<file path="config.mk">
export PLATFORM = ihp-sg13g2
export DESIGN_NAME = shake_arb
export DESIGN_NICKNAME = d
export VERILOG_FILES = /design/src/rtl/shake_arb.sv
export SDC_FILE = /design/constraint.sdc
export NUM_CORES = 1
export LEC_CHECK = 0
export BUFFER_PORTS_ARGS = -buffer_cell sg13g2_buf_4
export CAP_MARGIN = 10
export CORE_AREA = 18 18 81 84
export DETAILED_ROUTE_END_ITERATION = 12
export DIE_AREA = 0 0 99 102
export PLACE_DENSITY = 0.64
export SYNTH_ARGS = -nofsm -noshare
export SYNTH_HDL_FRONTEND = slang
export SYNTH_SLANG_ARGS = --single-unit
</file>
<file path="constraint.sdc">
create_clock -name clk -period 1.29 [get_ports clk]
set_input_delay 0.129 -clock clk [delete_from_list [all_inputs] [get_ports clk]]
set_output_delay 0.129 -clock clk [all_outputs]
set_load 0.01 [all_outputs]
</file>
<file path="src/rtl/shake_arb.sv">
// Round-robin arbiter that shares one SHAKE core among NREQ requesters.
// Define SHAKE_ARB_WATCHDOG_EN to build the RUN-state watchdog and its sticky err flag.
module shake_arb #(
    parameter int NREQ    = 4,
    parameter int TIMEOUT = 1024
) (
    input  logic                    clk,
    input  logic                    rst,
    input  logic [NREQ-1:0]         req,
    input  logic                    core_done,
    output logic [NREQ-1:0]         gnt,
    output logic [$clog2(NREQ)-1:0] gnt_idx,
    output logic                    core_start,
    output logic [NREQ-1:0]         done,
    output logic                    busy,
    output logic                    err
);

    // state   | meaning
    // IDLE    | no grant; arbitrate among pending requests
    // START   | grant loaded, core_start pulsed
    // RUN     | core busy, waiting for core_done (or watchdog)
    // RELEASE | operation over, hold grant until the winner drops req

    localparam int IW = $clog2(NREQ);

    if (NREQ < 2 || NREQ > 8 || TIMEOUT < 1 || TIMEOUT > 65535) begin : g_bad_param
        $error("shake_arb: parameter out of range");
    end

    typedef enum logic [1:0] {IDLE, START, RUN, RELEASE} state_t;

    state_t        state;
    logic [IW-1:0] rr_ptr;
    logic [IW-1:0] pick_idx;
    logic          pick_vld;
    logic [IW-1:0] next_ptr;
    logic          wd_timeout;

    // Scan from the highest offset down so the smallest offset from rr_ptr wins.
    always_comb begin
        pick_vld = 1'b0;
        pick_idx = '0;
        for (int i = NREQ - 1; i >= 0; i--) begin
            if (req[(int'(rr_ptr) + i) % NREQ]) begin
                pick_vld = 1'b1;
                pick_idx = IW'((int'(rr_ptr) + i) % NREQ);
            end
        end
    end

    assign next_ptr = (gnt_idx == IW'(NREQ - 1)) ? '0 : gnt_idx + IW'(1);
    assign busy     = (state != IDLE);

`ifdef SHAKE_ARB_WATCHDOG_EN
    localparam logic [15:0] WD_LAST = 16'(TIMEOUT - 1);

    logic [15:0] wd_cnt;
    logic        err_q;

    // core_done in the same cycle as expiry takes priority over the timeout.
    assign wd_timeout = (state == RUN) && !core_done && (wd_cnt == WD_LAST);
    assign err        = err_q;

    always_ff @(posedge clk) begin
        if (rst) begin
            wd_cnt <= '0;
            err_q  <= 1'b0;
        end else if (state == START) begin
            wd_cnt <= '0;
        end else if (state == RUN) begin
            wd_cnt <= wd_cnt + 16'd1;
            if (wd_timeout)
                err_q <= 1'b1;
        end
    end
`else
    assign wd_timeout = 1'b0;
    assign err        = 1'b0;
`endif

    always_ff @(posedge clk) begin
        if (rst) begin
            state      <= IDLE;
            rr_ptr     <= '0;
            gnt        <= '0;
            gnt_idx    <= '0;
            done       <= '0;
            core_start <= 1'b0;
        end else begin
            done       <= '0;
            core_start <= 1'b0;
            case (state)
                IDLE: begin
                    if (pick_vld) begin
                        gnt        <= NREQ'(1) << pick_idx;
                        gnt_idx    <= pick_idx;
                        core_start <= 1'b1;
                        state      <= START;
                    end
                end
                START: state <= RUN;
                RUN: begin
                    if (core_done) begin
                        done  <= gnt;
                        state <= RELEASE;
                    end else if (wd_timeout) begin
                        state <= RELEASE;
                    end
                end
                RELEASE: begin
                    // The core cannot be aborted, so a request dropped early is honoured only here.
                    if (!req[gnt_idx]) begin
                        gnt     <= '0;
                        gnt_idx <= '0;
                        rr_ptr  <= next_ptr;
                        state   <= IDLE;
                    end
                end
                default: state <= IDLE;
            endcase
        end
    end

endmodule

</file>
==> results of run 1 <==
## layout make-up
class	count	area, um^2	share of cell area (%)
Multi-Input combinational cell	51	579	32.7
Sequential cell	15	735	41.5
Timing Repair Buffer	18	261	14.8
Clock inverter	1	5.44	0.308
Tie cell	16	116	6.56
Inverter	5	27.2	1.54
Clock buffer	5	45.4	2.56
## state kept, by name, indices dropped and copies added, names as in the netlist
register	flops
core_start	1
done	4
gnt	4
gnt_idx	2
rr_ptr	2
state	2
## Yosys cell counts, types with 2 or more instances
master and n:
dfrbpq_1 15, a21oi_1 5, and2_1 5, inv_1 5, nand2_1 5, a21o_1 4
and4_1 4, nor2_1 4, nand2b_1 3, nor3_1 3, o21ai_1 3, mux2_2 2
nand4_1 2
## per-layer routing
metal | share of wire, % | global-route usage (%) | vias up | wire (um)
Metal2 | 52 | 9.40 | 268 | 1230
Metal4 | 1.1 | 0 | 0 | 26
Metal5 | 0 | 0 | - | 0
Metal3 | 47 | 6.21 | 6 | 1120
Metal1 | - | - | 332 | -
## through the flow
step           worst slack [ps]  total power [mW]  cells
2_1_floorplan               291             0.759     88
3_3_place_gp                280             0.820    105
3_5_place_dp                241             0.821    105
4_1_cts                     227              1.00    111
5_1_grt                     204              1.04    111
6_report                    234             0.989    111
## logic make-up after synthesis
family / count (synthesis)
buffers and inverters: 6
other: 2
and+or+nand+nor: 34
DFF: 15
AOI/OAI and AO/OA: 13
xor gates and xnor gates: 1
muxes: 3
## power by group
group | total [mW] | internal [mW] | switching [mW]
clock network | 0.179 | 0.0788 | 0.100
logic | 0.130 | 0.0667 | 0.0633
registers | 0.680 | 0.664 | 0.0161
total | 0.989 | 0.810 | 0.180
## worst min path at each step
stage	end	startpoint	cells past startpoint
4_1_cts	state[0]	rst	2
3_3_place_gp	done[1]	gnt[1]	1
6_report	rr_ptr[0]	rst	2
2_1_floorplan	rr_ptr[1]	rst	1
5_1_grt	rr_ptr[1]	rst	2
3_5_place_dp	done[0]	gnt[0]	1
==> metrics.csv, run 1 <==
metric;value;unit
n_antenna_cell;0;
fill_cells;249;
antenna_found_initial;0;
reg2reg_depth;4;
numCtsBuffers;5;
routed_wl;2.37;mm
crit_top_cell;nor2_1;
ys_ff_latch;15;
cts_root_buffer;buf_2;
final_antenna_net_count;0;
start_kind;flip-flop;
path_cells;mux4_1 -> nor2_1 -> mux2_2 -> nor2_1;
place_congestion;0.507;
cp.arrival;1120;ps
yosys.area.top_type;dfrbpq_1;
layout-area-overhead-vs-synth;29.8;%
fin_crit;1060;ps
tns;0;ps
yosys.cell_types.count;27;
final_common_cell;buf_4;
hpwl;1.91;mm
synth_comb_area_leader;simple AND/OR/NAND/NOR gates;
cts_resized;0;
io_buffers;18;
row_count;17;
core_area;0.00401;mm^2
die_h;102;um
reg2reg_from;gnt_idx[0];
ys_seq_area_share;53.9;%
synth_area_leaders;dfrbpq_1, and4_1, a21o_1, a21oi_1, and2_1;
post-route-period-util;81.8;%
synth-compound-area-share;10.1;%
cts.clk_slew.worst_paths;50;ps
cts.sinks;15;
tightest_slew;250;ps
path_depth;4;
hold_violations;0;
critPathBufInv;0;
cp-end-kind;flip-flop;
grt_overflow_total;0;
hold_class;in2reg;
syn_area;0.00136;mm^2
rsz0062_at_grt;false;
grt_first_pass_wirelength;3.92;mm
max_clock_freq;947;MHz
status;complete, no violations;
crit_slowest_cell;mux4_1;
cp-endpoint;rr_ptr[0];
clk_path_buf_depth;2;
final_cell_mix;buf_4, dfrbpq_1, tiehi;
cts_htree_levels;2;
grt_pass1_vias;617;
drv_slew;0;
holdWs;107;ps
syn-instance-count;74;
clk_latency;180;ps
taps;0;
drive_above_1_share;26.1;%
synth_simple_gate_area_share;25.6;%
die_w;99;um
first_pass_iters;4;
synth_mux_area_share;5.73;%
r2r-end;rr_ptr[0];
fanout_violations;0;
yosys.area.top_type_share;53.9;%
nets;119;
setup.worst_path.start;gnt_idx[0];
fin_skew;2.05;ps
synth_flop_cell;dfrbpq_1;
p_per_area;559;mW/mm^2
drc_errors;0;
wire_per_inst;21.4;um
ir_drop;2200;uV
dieArea;0.0101;mm^2
synth.yosys.warnings;1;
start_util;34.0;%
grt.total_usage;3.83;%
dpl_cell_area;0.00172;mm^2
setup_viol;0;
design_area;0.00177;mm^2
leakage;149;nW
r2r_slack;230;ps
crit_type;reg2reg;
cp_max_fo;5;
cts_setup_buffers;0;
synth-xor-area-share;1.07;%
maxCapViolCount;0;
cp_slowest_stage_delay;280;ps
vias;606;
drtIter0Drc;63;
io_pins;20;
ctsHoldBuffers;0;
viasPerCell;5.46;
fin_util;44.1;%
cts_tree;done;
cp.required;1350;ps
syn_area_per_cell;18.4;um^2
crit_family;multiplexers;
relSlewSlack;90.0;%
grt_max_degree;8;
Power figures use the tool's default switching activity.
==> run 2: changes to the inputs <==
--- a/config.mk
+++ b/config.mk
@@ -5,12 +5,13 @@
 export SDC_FILE = /design/constraint.sdc
 export NUM_CORES = 1
 export LEC_CHECK = 0
+export ABC_AREA = 1
 export BUFFER_PORTS_ARGS = -buffer_cell sg13g2_buf_4
 export CAP_MARGIN = 10
 export CORE_AREA = 18 18 81 84
 export DETAILED_ROUTE_END_ITERATION = 12
 export DIE_AREA = 0 0 99 102
-export PLACE_DENSITY = 0.64
+export PLACE_DENSITY = 0.76
 export SYNTH_ARGS = -nofsm -noshare
 export SYNTH_HDL_FRONTEND = slang
 export SYNTH_SLANG_ARGS = --single-unit
==> constraint.sdc (replaced) <==
create_clock -name clk -period 0.9 [get_ports clk]
set_input_delay 0.09 -clock clk [delete_from_list [all_inputs] [get_ports clk]]
set_output_delay 0.09 -clock clk [all_outputs]
set_load 0.01 [all_outputs]
==> run 2 against run 1 <==
- the flow now finishes with violations (negative setup slack)
- power up 66%
- clock skew up 8.6 ps
- wire length up 37%
- sequential share of layout area down 11 points
- critical endpoint is now gnt[1]
- largest power group unchanged
==> metrics.csv, run 2 <==
metric;value;unit
reg2reg_depth;10;
routed_wl;3.26;mm
ys_seq_area_share;43.8;%
post-route-period-util;121;%
cts.sinks;15;
wire_per_inst;17.2;um
cts_tree;done;
hold_class;in2reg;
syn-instance-count;125;
ctsHoldBuffers;0;
syn_area_per_cell;13.4;um^2
vias;902;
cts_htree_levels;2;
numCtsBuffers;5;
fin_skew;10.6;ps
final_cell_mix;buf_1, nand2_2, buf_4;
relSlewSlack;91.7;%
cts.clk_slew.worst_paths;50;ps
io_pins;20;
crit_type;reg2reg;
viasPerCell;4.75;
layout-area-overhead-vs-synth;42.1;%
die_w;99;um
ir_drop;4760;uV
antenna_found_initial;0;
r2r-end;gnt[1];
row_count;17;
fin_util;59.4;%
setup_ws;-191;ps
start_util;41.8;%
dieArea;0.0101;mm^2
tns;-1270;ps
violations;negative setup slack;
p_per_area;691;mW/mm^2
clk_path_buf_depth;2;
final_common_cell;buf_1;
grt_pass1_vias;893;
leakage;114;nW
largest_registers;done (4), gnt (4);
cp-end-kind;flip-flop;
core_area;0.00401;mm^2
grt_max_degree;8;
fin_crit;1090;ps
drv_slew;0;
clk_latency;190;ps
drive_above_1_share;36.3;%
nets;196;
yosysMostFrequentCell;nand2_1;
yosys.area.top_type_share;43.8;%
max_clock_freq;917;MHz
taps;0;
min_from;rst;
min_path_cells;2;
design_area;0.00238;mm^2
place_ws;-224;ps
grt_overflow_total;0;
setup_viol;10;
drc_errors;0;
min_to;gnt_idx[0];
synth_area_leaders;dfrbpq_1, nand2_1, nor2_1, inv_1, nor2_2;
place_congestion;0.440;
yosys.area.top_type;dfrbpq_1;
ys_ff_latch;15;
tightest_slew;208;ps
hpwl;2.55;mm
status;finished, violations left;
cp.arrival;1150;ps
yosys.cell_types.count;24;
final_antenna_net_count;0;
start_kind;flip-flop;
grt.total_usage;4.93;%
first_pass_iters;4;
n_antenna_cell;0;
fanout_violations;0;
rsz0062_at_grt;true;
r2r_slack;-190;ps
reg2reg_from;rr_ptr[0];
drtIter0Drc;81;
cp_max_fo;6;
dpl_cell_area;0.00219;mm^2
cp.required;960;ps
yosys-top-cells-count;nand2_1, nor2_1, dfrbpq_1, inv_1, a21oi_1;
maxCapViolCount;0;
synth.yosys.warnings;1;
die_h;102;um
grt_first_pass_wirelength;5.30;mm
cts_root_buffer;buf_2;
holdWs;56.3;ps
fill_cells;232;
syn_area;0.00168;mm^2
hold_violations;0;
synth_flop_cell;dfrbpq_1;
io_buffers;18;
[run 2: cell families (layout without fill, tap and decap cells)]
family / count (synthesis) / after routing / share of synthesized area (%)
simple gates: 72 / 72 / 35.5
buf+inv: 20 / 71 / 10.1
flops: 15 / 15 / 43.8
compound gates: 13 / 13 / 7.14
xor+xnor: 3 / 3 / 2.60
other cells: 2 / 16 / 0.866
[run 2: per-stage QoR]
| step | std cells | total power [mW] |
|---|---|---|
| 3_5_place_dp | 176 | 1.32 |
| 3_3_place_gp | 176 | 1.31 |
| 5_1_grt | 190 | 1.74 |
| 2_1_floorplan | 139 | 1.18 |
| 4_1_cts | 190 | 1.64 |
| 6_report | 190 | 1.65 |
[run 2: final cells by class]
type / count / area (um^2) / share of cell area (%)
clock buffer: 7 / 59.9 / 2.51
clock inverter: 1 / 5.44 / 0.228
timing repair buffer: 45 / 495 / 20.8
sequential: 15 / 738 / 31.0
tie: 16 / 116 / 4.87
inverter: 18 / 125 / 5.26
multi-input combinational: 88 / 842 / 35.3
[run 2: timing repair]
item                       in CTS  in global routing
setup buffers                   6                  2
setup endpoints to repair      11                 12
pin swaps                       2                  6
gates resized for setup        11                 11
hold endpoints to repair        0                  0
[run 2: where the power goes]
group,switching (mW),internal [mW]
clock network,0.158,0.138
registers,0.0276,0.959
logic,0.196,0.168
total,0.381,1.27
[run 2: worst max-delay path by stage]
stage                   to  slack (ps)  startpoint
finish              gnt[1]        -190   rr_ptr[0]
global route        gnt[2]        -310   rr_ptr[0]
CTS                 gnt[0]        -190   rr_ptr[0]
detailed placement  gnt[2]        -220   rr_ptr[0]
global placement    gnt[2]        -190   rr_ptr[0]
floorplan           gnt[2]         -70   rr_ptr[0]
[run 2: layer usage]
metal	vias up	routed length [um]	GRT usage (%)
Metal1	506	-	-
Metal2	370	2010	14.6
Metal3	26	1110	5.83
Metal4	0	142	0.282
Metal5	-	0	0
[run 2: critical path, cell delays in order (launching register included)]
cell      delay (ps)
dfrbpq_2         220
buf_2             90
xor2_1           140
nand2_1           90
nand2_1           50
nand2_2           50
nand2_1           50
nand2_2           50
nand2_2           50
nand3_1           80
a21oi_1           90
==> run 3: changes to the inputs <==
--- a/config.mk
+++ b/config.mk
@@ -12,6 +12,7 @@
 export DETAILED_ROUTE_END_ITERATION = 12
 export DIE_AREA = 0 0 99 102
 export PLACE_DENSITY = 0.76
+export SKIP_LAST_GASP = 1
 export SYNTH_ARGS = -nofsm -noshare
 export SYNTH_HDL_FRONTEND = slang
 export SYNTH_SLANG_ARGS = --single-unit
==> run 3 against run 2 <==
- the run still ends with negative setup slack unresolved
- clock skew grew 3.1 ps
- first-iteration DRC count up 21%
- utilization rose by 0.50 points
- clock power grew 1%
- register-to-register slack hardly changed
- sequential power barely moved
- worst hold slack lost 0.85 ps
- largest cell class unchanged
- wire length increased by 2.2%
- worst setup slack gained 6.1 ps
- sequential share of layout area shrank 0.18 points
- cell count increased by 1.1%
==> metrics.csv, run 3 (synthesis results as in run 2) <==
metric;value;unit
switching_share;23.3;%
setup_viol;11;
max_clock_freq;922;MHz
crit_family;simple AND/OR/NAND/NOR gates;
wire_per_inst;17.4;um
io_pins;20;
cts.clk_slew.worst_paths;50;ps
maxCapViolCount;0;
reg2reg_from;rr_ptr[0];
fin_crit;1080;ps
cts_tree;done;
clk_latency;190;ps
largest_registers;done (4), gnt (4);
combPwrFrac;22.3;%
cp_max_fo;6;
fin_util;59.9;%
pwr-share-seq;59.6;%
io_buffers;18;
fanout_violations;0;
min_path_cells;2;
grt.total_usage;4.89;%
grt_pass1_vias;898;
nets;198;
wl_metal3;1.13;mm
path_cells;buf_2 -> xor2_1 -> nand2_1 -> nand2_1 -> nand2_2 -> nand2_1 -> nand2_2 -> nand2_2 -> nand3_1 -> a21oi_1;
tightest_slew;207;ps
hold_class;in2reg;
numCtsBuffers;5;
place_congestion;0.440;
viasPerCell;4.76;
power_frac_clock;18.1;%
status;finished, violations left;
min_from;rst;
cp_slowest_stage_delay;220;ps
routed_wl;3.33;mm
vias;913;
leakage;112;nW
drc_errors;0;
internal-power;1.27;mW
die_h;102;um
post-route-period-util;121;%
n_antenna_cell;0;
antenna_found_initial;0;
grt_max_degree;8;
first_pass_iters;4;
ir_drop;4720;uV
grt_overflow_total;0;
taps;0;
p_per_area;689;mW/mm^2
crit_type;reg2reg;
crit_slowest_cell;dfrbpq_2;
violations;negative setup slack;
final_common_cell;buf_1;
cp.arrival;1150;ps
design_area;0.00240;mm^2
drtIter0Drc;98;
cp-end-kind;flip-flop;
drive_above_1_share;35.9;%
drt-metal2-wl;2.04;mm
min_to;gnt[3];
fin_skew;13.7;ps
switching_power;385;uW
r2r-end;gnt[1];
r2r_slack;-180;ps
dpl_cell_area;0.00219;mm^2
start_util;41.8;%
start_kind;flip-flop;
final_cell_mix;buf_1, nand2_2, buf_4;
dieArea;0.0101;mm^2
wl_metal4;161;um
hold_violations;0;
rsz0062_at_grt;true;
critPathBufInv;1;
cts.sinks;15;
setup_ws;-185;ps
grt_first_pass_wirelength;5.25;mm
relSlewSlack;91.8;%
hpwl;2.55;mm
core_area;0.00401;mm^2
reg2reg_depth;10;
cts_root_buffer;buf_2;
row_count;17;
layout-area-overhead-vs-synth;43.3;%
place_ws;-224;ps
final_antenna_net_count;0;
drv_slew;0;
die_w;99;um
clk_path_buf_depth;2;
cp.required;960;ps
cts_htree_levels;2;
==> run 3: cell count changes in the layout (fill, tap and decap cells not counted) <==
cell,before,now
dfrbpq_2,2,3
inv_4,2,1
buf_8,2,3
dfrbpq_1,13,12
buf_1,24,25
nor2_1,14,13
nand2_2,20,18
a21oi_2,2,1
a21oi_1,5,6
inv_2,2,3
nor2_2,11,12
nand2_1,14,16
==> run 3: area by class of cell <==
class	instances	area (um^2)
Inverter	18	122
Sequential cell	15	740
Tie cell	16	116
Clock inverter	1	5.44
Multi-Input combinational cell	88	833
Timing Repair Buffer	47	526
Fill cell	236	1610
Clock buffer	7	59.9
==> run 3: worst max-delay path by stage <==
stage,to,start,depth (start not counted)
2_1_floorplan,gnt[2],rr_ptr[0],11
3_3_place_gp,gnt[2],rr_ptr[0],13
3_5_place_dp,gnt[2],rr_ptr[0],13
4_1_cts,gnt[0],rr_ptr[0],12
5_1_grt,gnt[2],rr_ptr[0],13
6_report,gnt[1],rr_ptr[0],10
==> run 3: what timing repair did <==
action / 4_1_cts / 5_1_grt
setup buffers: 6 / 4
pin swaps: 2 / 8
gates resized for setup: 10 / 12
endpoints found under the setup margin: 11 / 12
hold buffers: 0 / 0
==> run 3: layer usage <==
layer   vias to the layer above  global-route usage [%]  part of all wire [%]
Metal1                      510                       -                     -
Metal2                      383                    14.4                    61
Metal3                       20                    5.83                    34
Metal4                        0                   0.282                   4.8
Metal5                        -                       0                     0
==> run 3: power by group through the flow <==
stage / clock (mW) / combinational (mW) / sequential (mW)
2_1_floorplan: 0 / 0.185 / 0.999
3_3_place_gp: 0 / 0.315 / 0.996
3_5_place_dp: 0 / 0.322 / 0.998
4_1_cts: 0.302 / 0.351 / 0.984
5_1_grt: 0.345 / 0.410 / 0.989
6_report: 0.300 / 0.369 / 0.987
==> run 3: per-stage QoR <==
| step | hold slack (ps) | total power [mW] | instances | TNS (ps) |
|---|---|---|---|---|
| after global placement | 251 | 1.31 | 176 | -1030 |
| final | 55.5 | 1.66 | 192 | -1290 |
| after detailed placement | 251 | 1.32 | 176 | -1220 |
| after global routing | 38.5 | 1.74 | 192 | -2370 |
| after CTS | 47.3 | 1.64 | 190 | -1310 |
| after floorplan | 143 | 1.18 | 139 | -250 |
